**src/rtl/dino_pkg.sv**
```systemverilog
// Shared state encoding, lane geometry and LFSR helpers for the dino run engine.
package dino_pkg;

    typedef enum logic [1:0] {
        IDLE = 2'b00,
        PLAY = 2'b01,
        HIT  = 2'b10,
        DONE = 2'b11
    } state_t;

    localparam int LANE_W   = 16;
    localparam int DINO_COL = 1;

    // x^16+x^14+x^13+x^11+1, Fibonacci form shifting toward the LSB: taps at bits 0,2,3,5
    localparam logic [15:0] LFSR_TAPS = 16'h002D;

    function automatic logic [15:0] lfsr_advance(input logic [15:0] q);
        return {^(q & LFSR_TAPS), q[15:1]};
    endfunction

endpackage

```
**src/rtl/dino_lfsr.sv**
```systemverilog
// 16-bit lane-generator LFSR; load restores the seed, step advances one position.
module dino_lfsr
    import dino_pkg::*;
#(
    parameter logic [15:0] LFSR_SEED = 16'hACE1
) (
    input  logic        clk,
    input  logic        rst,
    input  logic        load,
    input  logic        step,
    output logic [15:0] q
);

    always_ff @(posedge clk or posedge rst) begin
        if (rst)       q <= LFSR_SEED;
        else if (load) q <= LFSR_SEED;
        else if (step) q <= lfsr_advance(q);
    end

endmodule

```
**src/rtl/dino_run_engine.sv**
```systemverilog
// Dino game engine: obstacle lane, jump timer, score and HIT/DONE status flags.
// Optional DINO_SPEEDUP_EN shortens the tick period as the score grows.
module dino_run_engine
    import dino_pkg::*;
#(
    parameter int          TICK_DIV    = 25_000_000,
    parameter int          JUMP_TICKS  = 3,
    parameter int          CLEAR_COUNT = 20,
    parameter logic [15:0] LFSR_SEED   = 16'hACE1
) (
    input  logic              clk,
    input  logic              rst,
    input  logic              run_game,
    input  logic              key_jump,
    output logic              collision_detected,
    output logic              game_cleared,
    output logic [LANE_W-1:0] lane,
    output logic              dino_air,
    output logic [7:0]        score
);

    localparam int CNT_W = $clog2(TICK_DIV);
    localparam int JC_W  = $clog2(JUMP_TICKS + 1);
    // Spawning needs the top JUMP_TICKS+1 columns empty so every obstacle is jumpable
    localparam logic [LANE_W-1:0] GAP_MASK = ~({LANE_W{1'b1}} >> (JUMP_TICKS + 1));

    state_t            state, state_next;
    logic              run_q, key_q, jump_pulse;
    logic [CNT_W-1:0]  tick_cnt;
    logic [JC_W-1:0]   jump_cnt;
    logic [15:0]       lfsr;
    logic              run_rise, active, tick;
    logic              passed, spawn, hit, clear_hit, jump_ok;
    logic [LANE_W-1:0] lane_shift;
    logic [7:0]        score_inc;
    logic              unused_lfsr;

    assign run_rise    = run_game & ~run_q;
    assign active      = (state == PLAY) && run_game;
    assign unused_lfsr = ^lfsr[15:2];

`ifdef DINO_SPEEDUP_EN
    logic [1:0]  speed_sh;
    logic [31:0] period_m1;

    // >= rather than == so a period that shrinks mid-count still wraps the counter
    always_comb begin
        speed_sh  = (score >= 8'd16) ? 2'd2 : (score >= 8'd8) ? 2'd1 : 2'd0;
        period_m1 = 32'(TICK_DIV) >> speed_sh;
        period_m1 = (period_m1 == 32'd0) ? 32'd0 : period_m1 - 32'd1;
        tick      = active && (32'(tick_cnt) >= period_m1);
    end
`else
    assign tick = active && (tick_cnt == CNT_W'(TICK_DIV - 1));
`endif

    dino_lfsr #(.LFSR_SEED(LFSR_SEED)) u_lfsr (
        .clk  (clk),
        .rst  (rst),
        .load (run_rise),
        .step (tick),
        .q    (lfsr)
    );

    always_comb begin
        passed     = lane[DINO_COL];
        spawn      = (lfsr[1:0] == 2'b00) && ((lane & GAP_MASK) == '0);
        lane_shift = {spawn, lane[LANE_W-1:1]};
        hit        = lane_shift[DINO_COL] && (jump_cnt == '0);
        score_inc  = (score == 8'hFF) ? score : score + 8'd1;
        clear_hit  = !hit && passed && (score_inc == 8'(CLEAR_COUNT));
        jump_ok    = jump_pulse && active && (jump_cnt == '0);
    end

    always_ff @(posedge clk or posedge rst) begin
        if (rst) state <= IDLE;
        else     state <= state_next;
    end

    // Collision outranks clear on the same tick
    always_comb begin
        state_next = state;
        if (run_rise) begin
            state_next = PLAY;
        end else if (tick) begin
            if (hit)            state_next = HIT;
            else if (clear_hit) state_next = DONE;
        end
    end

    always_comb begin
        collision_detected = (state == HIT);
        game_cleared       = (state == DONE);
        dino_air           = (jump_cnt != '0);
    end

    always_ff @(posedge clk or posedge rst) begin
        if (rst) begin
            run_q      <= 1'b0;
            key_q      <= 1'b0;
            jump_pulse <= 1'b0;
        end else begin
            run_q      <= run_game;
            key_q      <= key_jump;
            jump_pulse <= key_jump & ~key_q;
        end
    end

    always_ff @(posedge clk or posedge rst) begin
        if (rst) begin
            tick_cnt <= '0;
            lane     <= '0;
            score    <= '0;
            jump_cnt <= '0;
        end else if (run_rise) begin
            tick_cnt <= '0;
            lane     <= '0;
            score    <= '0;
            jump_cnt <= '0;
        end else if (active) begin
            if (tick) begin
                tick_cnt <= '0;
                lane     <= lane_shift;
                if (!hit && passed) score <= score_inc;
            end else begin
                tick_cnt <= tick_cnt + CNT_W'(1);
            end
            if (jump_ok)                        jump_cnt <= JC_W'(JUMP_TICKS);
            else if (tick && jump_cnt != '0)    jump_cnt <= jump_cnt - JC_W'(1);
        end
    end

endmodule

```
**config.mk**
```make
export PLATFORM = asap7
export DESIGN_NAME = dino_run_engine
export DESIGN_NICKNAME = d
export VERILOG_FILES = /design/src/rtl/dino_pkg.sv /design/src/rtl/dino_lfsr.sv /design/src/rtl/dino_run_engine.sv
export SDC_FILE = /design/constraint.sdc
export NUM_CORES = 1
export LEC_CHECK = 0
export ABC_CLOCK_PERIOD_IN_PS = 560
export BUFFER_PORTS_ARGS = -buffer_cell BUFx2_ASAP7_75t_R
export CORE_ASPECT_RATIO = 0.7
export CORE_UTILIZATION = 35
export CORNER = TC
export DETAILED_ROUTE_END_ITERATION = 8
export PLACE_DENSITY_LB_ADDON = 0.15
export SLEW_MARGIN = 10
export SYNTH_ARGS = -nofsm -noshare
export SYNTH_HDL_FRONTEND = slang
export SYNTH_SLANG_ARGS = --single-unit
```
**constraint.sdc**
```tcl
# times in ps, capacitances in fF
create_clock -name clk -period 560 [get_ports clk]
set_input_delay 28 -clock clk [delete_from_list [all_inputs] [get_ports clk]]
set_output_delay 28 -clock clk [all_outputs]
set_load 0.5 [all_outputs]
```
=== Word-level counts from Yosys, hierarchy flattened ===
Cells that the tools add are included.

* Register bits after elaboration: 72
* Input bits: 4
* Output and inout bits: 27
* Logic and storage cells: 67

* $add $sub $neg: 3
* Eq/ne operators: 6
* Multiplexer cells: 21
* Bitwise logic cells: 4
* Reductions and logical operators: 24

{| class="wikitable"
|+ Operators by type and width
! kind !! count
|-
| two-way mux 16 bit || 5
|-
| two-way mux 25 bit || 3
|-
| two-way mux 8 bit || 5
|-
| adder 25 x 1 -> 25 bit, second input constant || 1
|-
| == test 25 bit, second input constant || 1
|-
| zero test 16 bit || 1
|-
| two-way mux 2 bit || 8
|-
| XOR reduction 16 bit || 1
|-
| logical AND 1 bit || 9
|-
| adder 8 x 1 -> 8 bit, second input constant || 1
|-
| == test 8 x 5 -> 1 bit, second input constant || 1
|-
| == test 8 bit, second input constant || 1
|-
| nonzero test 2 bit || 4
|-
| AND reduction 2 bit || 3
|-
| nonzero test 3 bit || 2
|-
| == test 2 bit, second input constant || 2
|-
| zero test 2 bit || 2
|-
| AND reduction 3 bit || 1
|-
| AND 1 bit || 2
|-
| == test 2 x 1 -> 1 bit, second input constant || 1
|-
| NOT 1 bit || 2
|-
| subtractor 2 x 1 -> 2 bit, second input constant || 1
|-
| zero test 1 bit || 1
|}

=== Logic depth before layout (Yosys ltp) ===
Gate-level depths: netlist of run 1.

* Depth in word-level cells: 9
* Mapped depth: 7
* Mapped depth without buffers: 5

=== Modules after synthesis ===
A second synthesis of run 1 with hierarchy kept.

* Cell total of the unflattened synthesis: 382
* Area total of the unflattened synthesis: 55.798 µm²

{| class="wikitable"
|+ By module, submodules not included
! module !! instances !! cells an instance !! area an instance (µm²) !! sequential area each (µm²)
|-
| dino_run_engine || 1 || 299 || 43.915 || 21.228
|-
| dino_lfsr || 1 || 83 || 11.883 || 6.065
|}

=== Least setup slack after synthesis of run 1 ===
Ideal clock, no wire load.

* Path type: flip-flop to flip-flop
* Start point: reg state[0]
* End point: reg lane[15]
* Setup time: 18.9 ps
* Arrival time: 291.7 ps
* Required time: 541.1 ps
* Setup slack: 249.4 ps
* Stages on the path, launching flop included: 8
* Buffers on the path: 2
* Clock period less this slack: 310.6 ps
* Path through: DFFASRHQNx1 INVx1 AND3x1 AND2x2 BUFx2 BUFx2 AND4x1 OA21x2

* Longest elaborated chain between the ends: 5
* Elaborated cells on any way between the ends: 6
* Classes of those cells: eq/ne (1); reduce/logical (5)

{| class="wikitable"
|+ Ends and longest elaborated chain
! what !! RTL line !! text
|-
| start, declared || dino_run_engine.sv:27 || <nowiki>state_t state, state_next;</nowiki>
|-
| start signal, assigned || dino_run_engine.sv:77 || <nowiki>else state <= state_next;</nowiki>
|-
| == test 2 x 1 -> 1 bit * || dino_run_engine.sv:39 || <nowiki>assign active = (state == PLAY) && run_game;</nowiki>
|-
| logical AND 1 bit * || dino_run_engine.sv:39 ||
|-
| logical AND 1 bit || dino_run_engine.sv:54 || <nowiki>assign tick = active && (tick_cnt == CNT_W'(TICK_DIV - 1));</nowiki>
|-
| nonzero test 2 bit (no line) || n/a ||
|-
| AND reduction 2 bit (no line) * || n/a ||
|-
| end signal, assigned || dino_run_engine.sv:123 || <nowiki>lane <= lane_shift;</nowiki>
|-
| end, declared || dino_run_engine.sv:17 || <nowiki>output logic [LANE_W-1:0] lane,</nowiki>
|}

Mark *: on every way between the ends. The rest lies on a longest branch, timed or not.
A chain may end at the register's enable or synchronous reset.

=== Worst setup path after layout of run 1 ===
* Start point: reg tick_cnt[2]
* End point: reg lane[10]

* Longest elaborated chain between the ends: 4

{| class="wikitable"
|+ Ends and longest elaborated chain
! what !! RTL line !! text
|-
| start, declared || dino_run_engine.sv:29 || <nowiki>logic [CNT_W-1:0] tick_cnt;</nowiki>
|-
| start signal, assigned || dino_run_engine.sv:126 || <nowiki>tick_cnt <= tick_cnt + CNT_W'(1);</nowiki>
|-
| == test 25 bit || dino_run_engine.sv:54 ||
|-
| logical AND 1 bit || dino_run_engine.sv:54 ||
|-
| nonzero test 2 bit (no line) || n/a ||
|-
| AND reduction 2 bit (no line) || n/a ||
|}

Every way passes these cells.

==> qor.yml, run 1 <==
status: "finished, final reports clean"
wl_m3_um: 508
worst_pin_slew_ps: 190
grt_pass1_vias: 3596
hold_ws_ps: 6.48
die_w_um: 17.3
clk_pin_slew_ps: 22
m4_wirelength_um: 88
crit_arrival_ps: 473
reg2reg_from: "tick_cnt[2]"
clockBufferDepth: 2
cts_sinks: 72
vdd_drop_max_uv: 1190
cts_tree: "built"
ys_ff_latch: 72
synthCells: 384
r2r_cells: 5
ctsResizeCount: 0
synthArstFlopShare: 1.00
grt_pass1_wl_mm: 1.91
wl_m2_um: 596
area_growth_pct: 14.4
final_util: 0.408
power_density_mw_per_mm2: 3480
worstSetupEndpointType: "flop"
drt_iter0_drc: 122
skew_ps: 4.44
netlist-cell-type-count: 31
syn_avg_cell_area_um2: 0.149
slew_headroom: 0.405
nFillCells: 836
die-area_um2: 219
fmax_mhz: 2350
synth_top_flop_cell: "DFFASRHQNx1"
start_kind: "flop"
ios: 31
path_max_fanout: 39
gr-total-overflow: 0
grt_usage: 0.0683
drt_wl_total_mm: 1.21
tns_ps: 0
fp.dieH_um: 12.7
initial_core_util: 0.357
nets: 486
insertion_delay_ps: 65
syn-cell-area_um2: 57.2
post_drt_wl_per_cell_um: 2.14
r2r_slack_ps: 134
cts_made_buffers: 9
gp_congestion: 0.546
fin_crit_ps: 426
min_period_over_period: 0.760
drive_gt1_frac: 0.271
worstPathRequired_ps: 607
n_antenna_cell: 0
portBuffers: 30
remaining_drc_errors: 0
path_class: "reg2reg"
root_buffer: "BUFx4"
hold_viol_final: 0
setup_viol: 0
place_hpwl_um: 789
routed-via-count: 4071
htree_levels: 3
drv_cap: 0
rsz0062_at_grt: "false"
vias_per_cell: 7.21
r2r_end: "lane[10]"
ant_nets: 0
slew_viol_final: 0
core_area_um2: 160
dr.pass1.iters: 3
p_leak_nw: 47.7
yosysWarnings: 1
hold_class: "in2async"
ys_seq_area_frac: 0.477
grt_max_degree: 45
num_rows: 39
[cells in the mapped netlist, types with 3 or more instances]
master / n / share of area
DFFASRHQNx1: 72 / 0.48
INVx1: 45 / 0.034
AND3x1: 35 / 0.054
AO21x1: 22 / 0.034
OA211x2: 22 / 0.045
OR3x1: 20 / 0.031
BUFx2: 19 / 0.024
OAI21x1: 17 / 0.035
OA21x2: 15 / 0.027
NAND2x1: 13 / 0.020
OR4x1: 13 / 0.023
OR5x1: 13 / 0.027
AND2x2: 12 / 0.018
AOI211x1: 11 / 0.034
OR2x2: 10 / 0.015
XNOR2x2: 8 / 0.022
AND4x1: 6 / 0.011
NOR2x1: 5 / 0.0076
AND5x1: 4 / 0.0082
AOI21x1: 4 / 0.0082
AND3x2: 3 / 0.0054
[metal layers]
| layer | GRT usage | vias up | part of all wire |
|---|---|---|---|
| M7 | 0 | - | 0 |
| M6 | 0 | 0 | 0 |
| M5 | 0.0123 | 0 | 0.012 |
| M3 | 0.112 | 172 | 0.42 |
| M4 | 0.0274 | 16 | 0.073 |
| M2 | 0.187 | 2387 | 0.49 |
| M1 | - | 1496 | - |
[layout by cell type, fill, tap and decap left out, types with 2 or more instances in the layout]
master,n
OR2x2,10
AND2x2,12
AOI21x1,4
AND4x1,6
NAND2x1,13
AND5x1,4
AND3x2,3
AO31x2,2
AO21x1,22
OAI21x1,17
TIEHIx1,72
BUFx3,3
XNOR2x2,8
OR4x1,13
OR3x1,20
AND3x1,35
OR5x1,13
NOR3x1,2
BUFx2,37
XOR2x2,2
BUFx10,2
NOR2x1,5
INVx1,44
OA21x2,15
OA211x2,22
DFFASRHQNx1,72
AOI211x1,11
BUFx4,9
[cells by family (layout without fill, tap and decap cells)]
logic type,Yosys count,after routing,share of synthesized area
XOR/XNOR,10,10,0.0280
other,1,72,0.000765
AND/OR/NAND/NOR,137,137,0.228
flip-flops,72,72,0.477
buffers and inverters,68,100,0.0668
AO/OA/AOI/OAI,96,96,0.200
[critical path, cell delays in order (launching register included)]
cell,delay [ps]
DFFASRHQNx1,71
OR3x1,42
NOR2x1,38
AND2x2,76
NAND2x1,119
OA211x2,54
[worst max-delay path by stage]
stage                start           to  slack [ps]  cells after the start
2_1_floorplan          rst  u_lfsr.q[0]         245                      1
3_3_place_gp   tick_cnt[2]      lane[4]         142                      5
3_5_place_dp   tick_cnt[2]     lane[11]         133                      5
4_1_cts        tick_cnt[2]     lane[11]         135                      5
5_1_grt        tick_cnt[2]     lane[11]         117                      5
6_report       tick_cnt[2]     lane[10]         134                      5
[flip-flops by register name (all words and copies together) (netlist names)]
register,flops
jump_cnt,2
score,8
run_q,1
lane,16
u_lfsr.q,16
tick_cnt,25
key_q,1
jump_pulse,1
state,2
[cell type report]
class / instances / area [um2] / area share
clock buffers: 13 / 1.57 / 0.0240
clock inverters: 3 / 0.262 / 0.00401
inverters: 45 / 1.98 / 0.0303
multi-input cells: 243 / 26.1 / 0.398
flip-flops and latches: 72 / 27.3 / 0.417
well taps: 78 / 2.27 / 0.0347
tie cells: 72 / 3.15 / 0.0481
repair buffers: 39 / 2.89 / 0.0441
[timing repair]
| item | CTS | global route |
|---|---|---|
| hold buffers | 6 | 0 |
| endpoints found under the hold margin | 23 | 0 |
| setup buffers | 0 | 0 |
[report_power, final]
part	internal, mW	total (mW)	switching (mW)
Clock	0.0540	0.110	0.0555
Sequential	0.0949	0.0981	0.00321
Combinational	0.00610	0.0201	0.0139
Total	0.155	0.228	0.0727
[through the flow]
step | setup WS [ps] | std cells | cell area, um2 | total power, mW
6_report | 134 | 565 | 65.5 | 0.228
3_5_place_dp | 133 | 543 | 63.2 | 0.120
5_1_grt | 117 | 565 | 65.5 | 0.237
4_1_cts | 135 | 565 | 65.5 | 0.230
3_3_place_gp | 142 | 543 | 63.2 | 0.120
2_1_floorplan | 245 | 455 | 60.3 | 0.117
Note: power is estimated with default switching activity, not from simulation.
==> run 2, diff against run 1 <==
ABC_AREA = 1   (was not set)
ABC_CLOCK_PERIOD_IN_PS = 370   (was 560)
clock period = 370 ps   (was 560 ps; I/O delays follow)
==> qor.yml, run 2 <==
status: "finished, final reports clean"
p_int_mw: 0.290
slew_headroom: 0.504
drt_iter0_drc: 90
power_density_mw_per_mm2: 6380
cts_sinks: 72
reg.largest.list: "tick_cnt (25), lane (16), u_lfsr.q (16)"
synth_top_flop_cell: "DFFASRHQNx1"
vias_per_cell: 6.31
gr-total-overflow: 0
portBuffers: 30
post_drt_wl_per_cell_um: 1.78
clockBufferDepth: 2
ys_seq_area_frac: 0.430
worst_pin_slew_ps: 159
die-area_um2: 240
p_comb_frac: 0.225
remaining_drc_errors: 0
nets: 589
grt_pass1_vias: 3950
synthTopCellsByCount: "NOR2x1 (101), DFFASRHQNx1 (72), INVx1 (60), NAND2x1 (46), AO21x1 (45)"
ctsResizeCount: 0
crit_arrival_ps: 370
drt_wl_total_mm: 1.19
core_area_um2: 178
cts_hold_buf: 9
setup_viol: 0
place_hpwl_um: 854
path_max_fanout: 8
timing.critical_path.slowest_cell_delay_ps: 89
p_clk_frac: 0.343
fin_ws_ps: 47.1
syn-cell-area_um2: 63.4
synth_area_leaders: "DFFASRHQNx1 (43%), NOR2x1 (14%), NAND2x1 (6.3%)"
fmax_mhz: 3100
vdd_drop_max_uv: 2090
synthArstFlopShare: 1.00
placed_area_um2: 70.6
grt_usage: 0.0641
dp_cells: 647
path_class: "reg2reg"
yosysWarnings: 1
insertion_delay_ps: 66
fin_crit_ps: 323
hold_viol_final: 0
initial_core_util: 0.357
final_cell_mix: "NOR2x1 (101), DFFASRHQNx1 (72), TIEHIx1 (72)"
routed-via-count: 4241
netlist-cell-type-count: 30
final_area_um2: 73.2
dp_slack_ps: 48.4
post-cts-setup-buffer-count: 0
grt_max_degree: 35
worstPathRequired_ps: 418
m4_wirelength_um: 82
cts_made_buffers: 9
grt_pass1_wl_mm: 1.96
p_leak_nw: 49.5
total_power_mw: 0.467
ant_nets: 0
yosysMostFrequentCell: "NOR2x1"
synthCells: 470
final_cell_count_no_fill: 672
syn_avg_cell_area_um2: 0.135
min_period_over_period: 0.873
htree_levels: 3
path_cells: "NOR3x2 > NAND2x2 > NOR2x2 > NAND2x2 > NOR2x2 > AOI21x1 > NAND2x1 > NAND2x1"
slew_viol_final: 0
sw_frac_of_total: 0.380
wl_m2_um: 565
clk_pin_slew_ps: 27
root_buffer: "BUFx4"
hold_class: "in2reg"
drv_cap: 0
power_frac_seq: 0.432
p_sw_mw: 0.178
worstSetupEndpointType: "flop"
cp.buffers_inverters: 0
netlist.area_leader.share: 0.430
wl_m3_um: 523
rsz0062_at_grt: "false"
dr.pass1.iters: 3
ys_ff_latch: 72
cts_tree: "built"
skew_ps: 4.28
largest_register_ffs: 25
num_rows: 41
start_kind: "flop"
cpLargestDelayFamily: "simple AND/OR/NAND/NOR gates"
ios: 31
drive_gt1_frac: 0.175
cpMaxStageDelayCell: "DFFASRHQNx1"
area_growth_pct: 15.5
tns_ps: 0
synth_top_area_cell: "DFFASRHQNx1"
fp.dieH_um: 13.3
n_antenna_cell: 0
die_w_um: 18.1
largest-register: "tick_cnt"
gp_congestion: 0.554
final_common_cell: "NOR2x1"
## run 2: changes by cell type after synthesis, sizes merged, moves of 12 or more
cell,change
AND3,-12
OA211,-22
OR5,-13
OR3,-18
AO21,+23
INV,+19
NOR2,+98
NAND2,+36
## run 2: path summary, 6_finish.rpt
| kind | from | endpoint | slack (ps) | depth (start not counted) |
|---|---|---|---|---|
| min in group asynchronous | rst | lane[8] | 13 | 4 |
| worst min-delay path | run_game | run_q | 11 | 4 |
| worst min register to register | jump_cnt[1] | jump_cnt[1] | 59 | 1 |
| worst max-delay path | tick_cnt[3] | score[5] | 47 | 8 |
| max in group asynchronous | rst | u_lfsr.q[5] | 251 | 5 |
| worst max register to register | tick_cnt[3] | score[5] | 47 | 8 |
## run 2: power by group through the flow
stage / sequential [mW] / combinational [mW] / clock, mW
after floorplan: 0.204 / 0.0863 / 0
after global placement: 0.207 / 0.104 / 0
after detailed placement: 0.207 / 0.105 / 0
after CTS: 0.202 / 0.107 / 0.165
after global routing: 0.204 / 0.112 / 0.172
final: 0.202 / 0.105 / 0.160
## run 2: worst register-to-register path, stage by stage, from the launching register on
cell and delay (ps):
DFFASRHQNx1 89, NOR3x2 34, NAND2x2 24, NOR2x2 16, NAND2x2 26, NOR2x2 28
AOI21x1 50, NAND2x1 21, NAND2x1 16
## run 2: per-stage QoR
step | hold slack, ps | util
after detailed placement | 25.1 | 0.398
final | 11.3 | 0.412
after CTS | 9.94 | 0.412
after global routing | 8.57 | 0.412
after global placement | 24.8 | 0.398
after floorplan | 8.12 | -
## run 2: kinds of logic (layout without fill, tap and decap cells)
logic type / after synthesis / in the layout / synth area share
simple gates: 228 / 228 / 0.349
compound gates: 88 / 88 / 0.144
buf+inv: 77 / 126 / 0.0651
flops: 72 / 72 / 0.430
xor+xnor: 4 / 4 / 0.0101
other cells: 1 / 72 / 0.000690
## run 2: cell type report
type / instances / area [um2]
flip-flops and latches: 72 / 27.3
repair buffers: 46 / 3.63
inverters: 64 / 2.89
clock inverters: 6 / 0.831
clock buffers: 10 / 1.09
well taps: 82 / 2.39
multi-input cells: 320 / 31.9
fillers: 942 / 104
tie cells: 72 / 3.15
## run 2: per-layer routing
metal,vias up,share of wire,track usage
M1,1648,-,-
M6,0,0,0
M7,-,0,0
M2,2414,0.47,0.167
M5,0,0.018,0.0164
M4,20,0.069,0.0240
M3,159,0.44,0.111
==> run 3, diff against run 2 <==
CTS_BUF_LIST = BUFx4_ASAP7_75t_R   (was not set)
==> qor.yml, run 3 (same netlist as run 2, synthesis figures left out) <==
slew_headroom: 0.504
min_period_over_period: 0.877
initial_core_util: 0.357
core_area_um2: 178
start_kind: "flop"
worstPathRequired_ps: 419
post_drt_wl_per_cell_um: 1.77
worst_pin_slew_ps: 159
fmax_mhz: 3080
worstSetupEndpointType: "flop"
clockBufferDepth: 2
skew_ps: 4.52
nFillCells: 945
dr.pass1.iters: 2
tns_ps: 0
insertion_delay_ps: 66
grt_pass1_vias: 3945
crit_top_cell: "NAND2x2"
path_class: "reg2reg"
largest-register: "tick_cnt"
vdd_drop_max_uv: 2020
hold_viol_final: 0
rsz0062_at_grt: "false"
path_cells: "NOR3x2 > NAND2x2 > NOR2x2 > NAND2x2 > OAI21x1 > BUFx6f > NOR2x1 > AO21x1"
nets: 589
placed_area_um2: 70.6
path_max_fanout: 33
remaining_drc_errors: 0
portBuffers: 30
cts_tree: "built"
cts_hold_buf: 9
final_cell_mix: "NOR2x1 (101), DFFASRHQNx1 (72), TIEHIx1 (72)"
grt_pass1_wl_mm: 1.96
p_leak_nw: 49.3
cts_sinks: 72
power_density_mw_per_mm2: 6280
regArea_um2: 27.3
htree_levels: 3
cp.buffers_inverters: 1
area_growth_pct: 15.3
place_hpwl_um: 854
dp_cells: 647
largest_register_ffs: 25
multi_input_area_um2: 31.9
final_area_um2: 73.1
slew_viol_final: 0
reg.largest.list: "tick_cnt (25), lane (16), u_lfsr.q (16)"
final_cell_count_no_fill: 672
final_common_cell: "NOR2x1"
gr-total-overflow: 0
num_rows: 41
drt_iter0_drc: 86
ant_nets: 0
die_w_um: 18.1
crit_arrival_ps: 374
cts_made_buffers: 9
timing.critical_path.slowest_cell_delay_ps: 89
grt_max_degree: 35
drt_wl_total_mm: 1.19
clk_pin_slew_ps: 28
ctsResizeCount: 0
grt_usage: 0.0641
n_antenna_cell: 0
vias_per_cell: 6.31
drive_gt1_frac: 0.175
fin_crit_ps: 325
setup_viol: 0
cpLargestDelayFamily: "simple AND/OR/NAND/NOR gates"
post-cts-setup-buffer-count: 0
gp_congestion: 0.554
cpMaxStageDelayCell: "DFFASRHQNx1"
ios: 31
die-area_um2: 240
hold_class: "in2reg"
routed-via-count: 4242
drv_cap: 0
status: "finished, final reports clean"
fp.dieH_um: 13.3
hold_ws_ps: 10.8
root_buffer: "BUFx4"
run 3: cell count changes in the layout (fill, tap and decap cells not counted), sizes merged:
| cell | delta |
|---|---|
| BUF | -1 |
| INV | +1 |
run 3: path summary, 6_finish.rpt:
check                            startpoint           to  slack [ps]  depth (start not counted)
worst max register to register  tick_cnt[3]  u_lfsr.q[6]          45                          8
min in group asynchronous               rst      lane[8]          13                          4
max in group asynchronous               rst  u_lfsr.q[0]         250                          5
worst max-delay path            tick_cnt[3]  u_lfsr.q[6]          45                          8
worst min register to register  jump_cnt[1]  jump_cnt[1]          59                          1
worst min-delay path               run_game        run_q          11                          4
run 3: report_power, final:
part / switching (mW) / internal [mW]
Sequential: 0.0246 / 0.177
Clock: 0.0974 / 0.0548
Combinational: 0.0560 / 0.0493
run 3: routing by layer:
layer  GRT usage  wire length, um  up-vias
M7             0                0        -
M6             0                0        0
M5        0.0164               22        0
M4        0.0240               83       20
M3         0.111              525      164
M2         0.167              560     2410
M1             -                -     1648
run 3: final cells by class:
class | instances | area share
tie cells | 72 | 0.0431
inverters | 64 | 0.0395
clock inverters | 7 | 0.0122
well taps | 82 | 0.0327
multi-input cells | 320 | 0.437
repair buffers | 46 | 0.0497
flip-flops and latches | 72 | 0.373
clock buffers | 9 | 0.0126
run 3: tightest hold or removal path, cell delays in order:
cell	delay, ps
BUFx2	15
BUFx2	17
BUFx2	23
BUFx2	22
run 3: stage by stage:
stage          setup slack (ps)  power [mW]  utilization
5_1_grt                    30.5       0.481        0.412
6_report                   45.4       0.459        0.412
4_1_cts                    48.4       0.466        0.412
3_3_place_gp               54.1       0.311        0.398
2_1_floorplan              64.0       0.290            -
3_5_place_dp               48.4       0.312        0.398
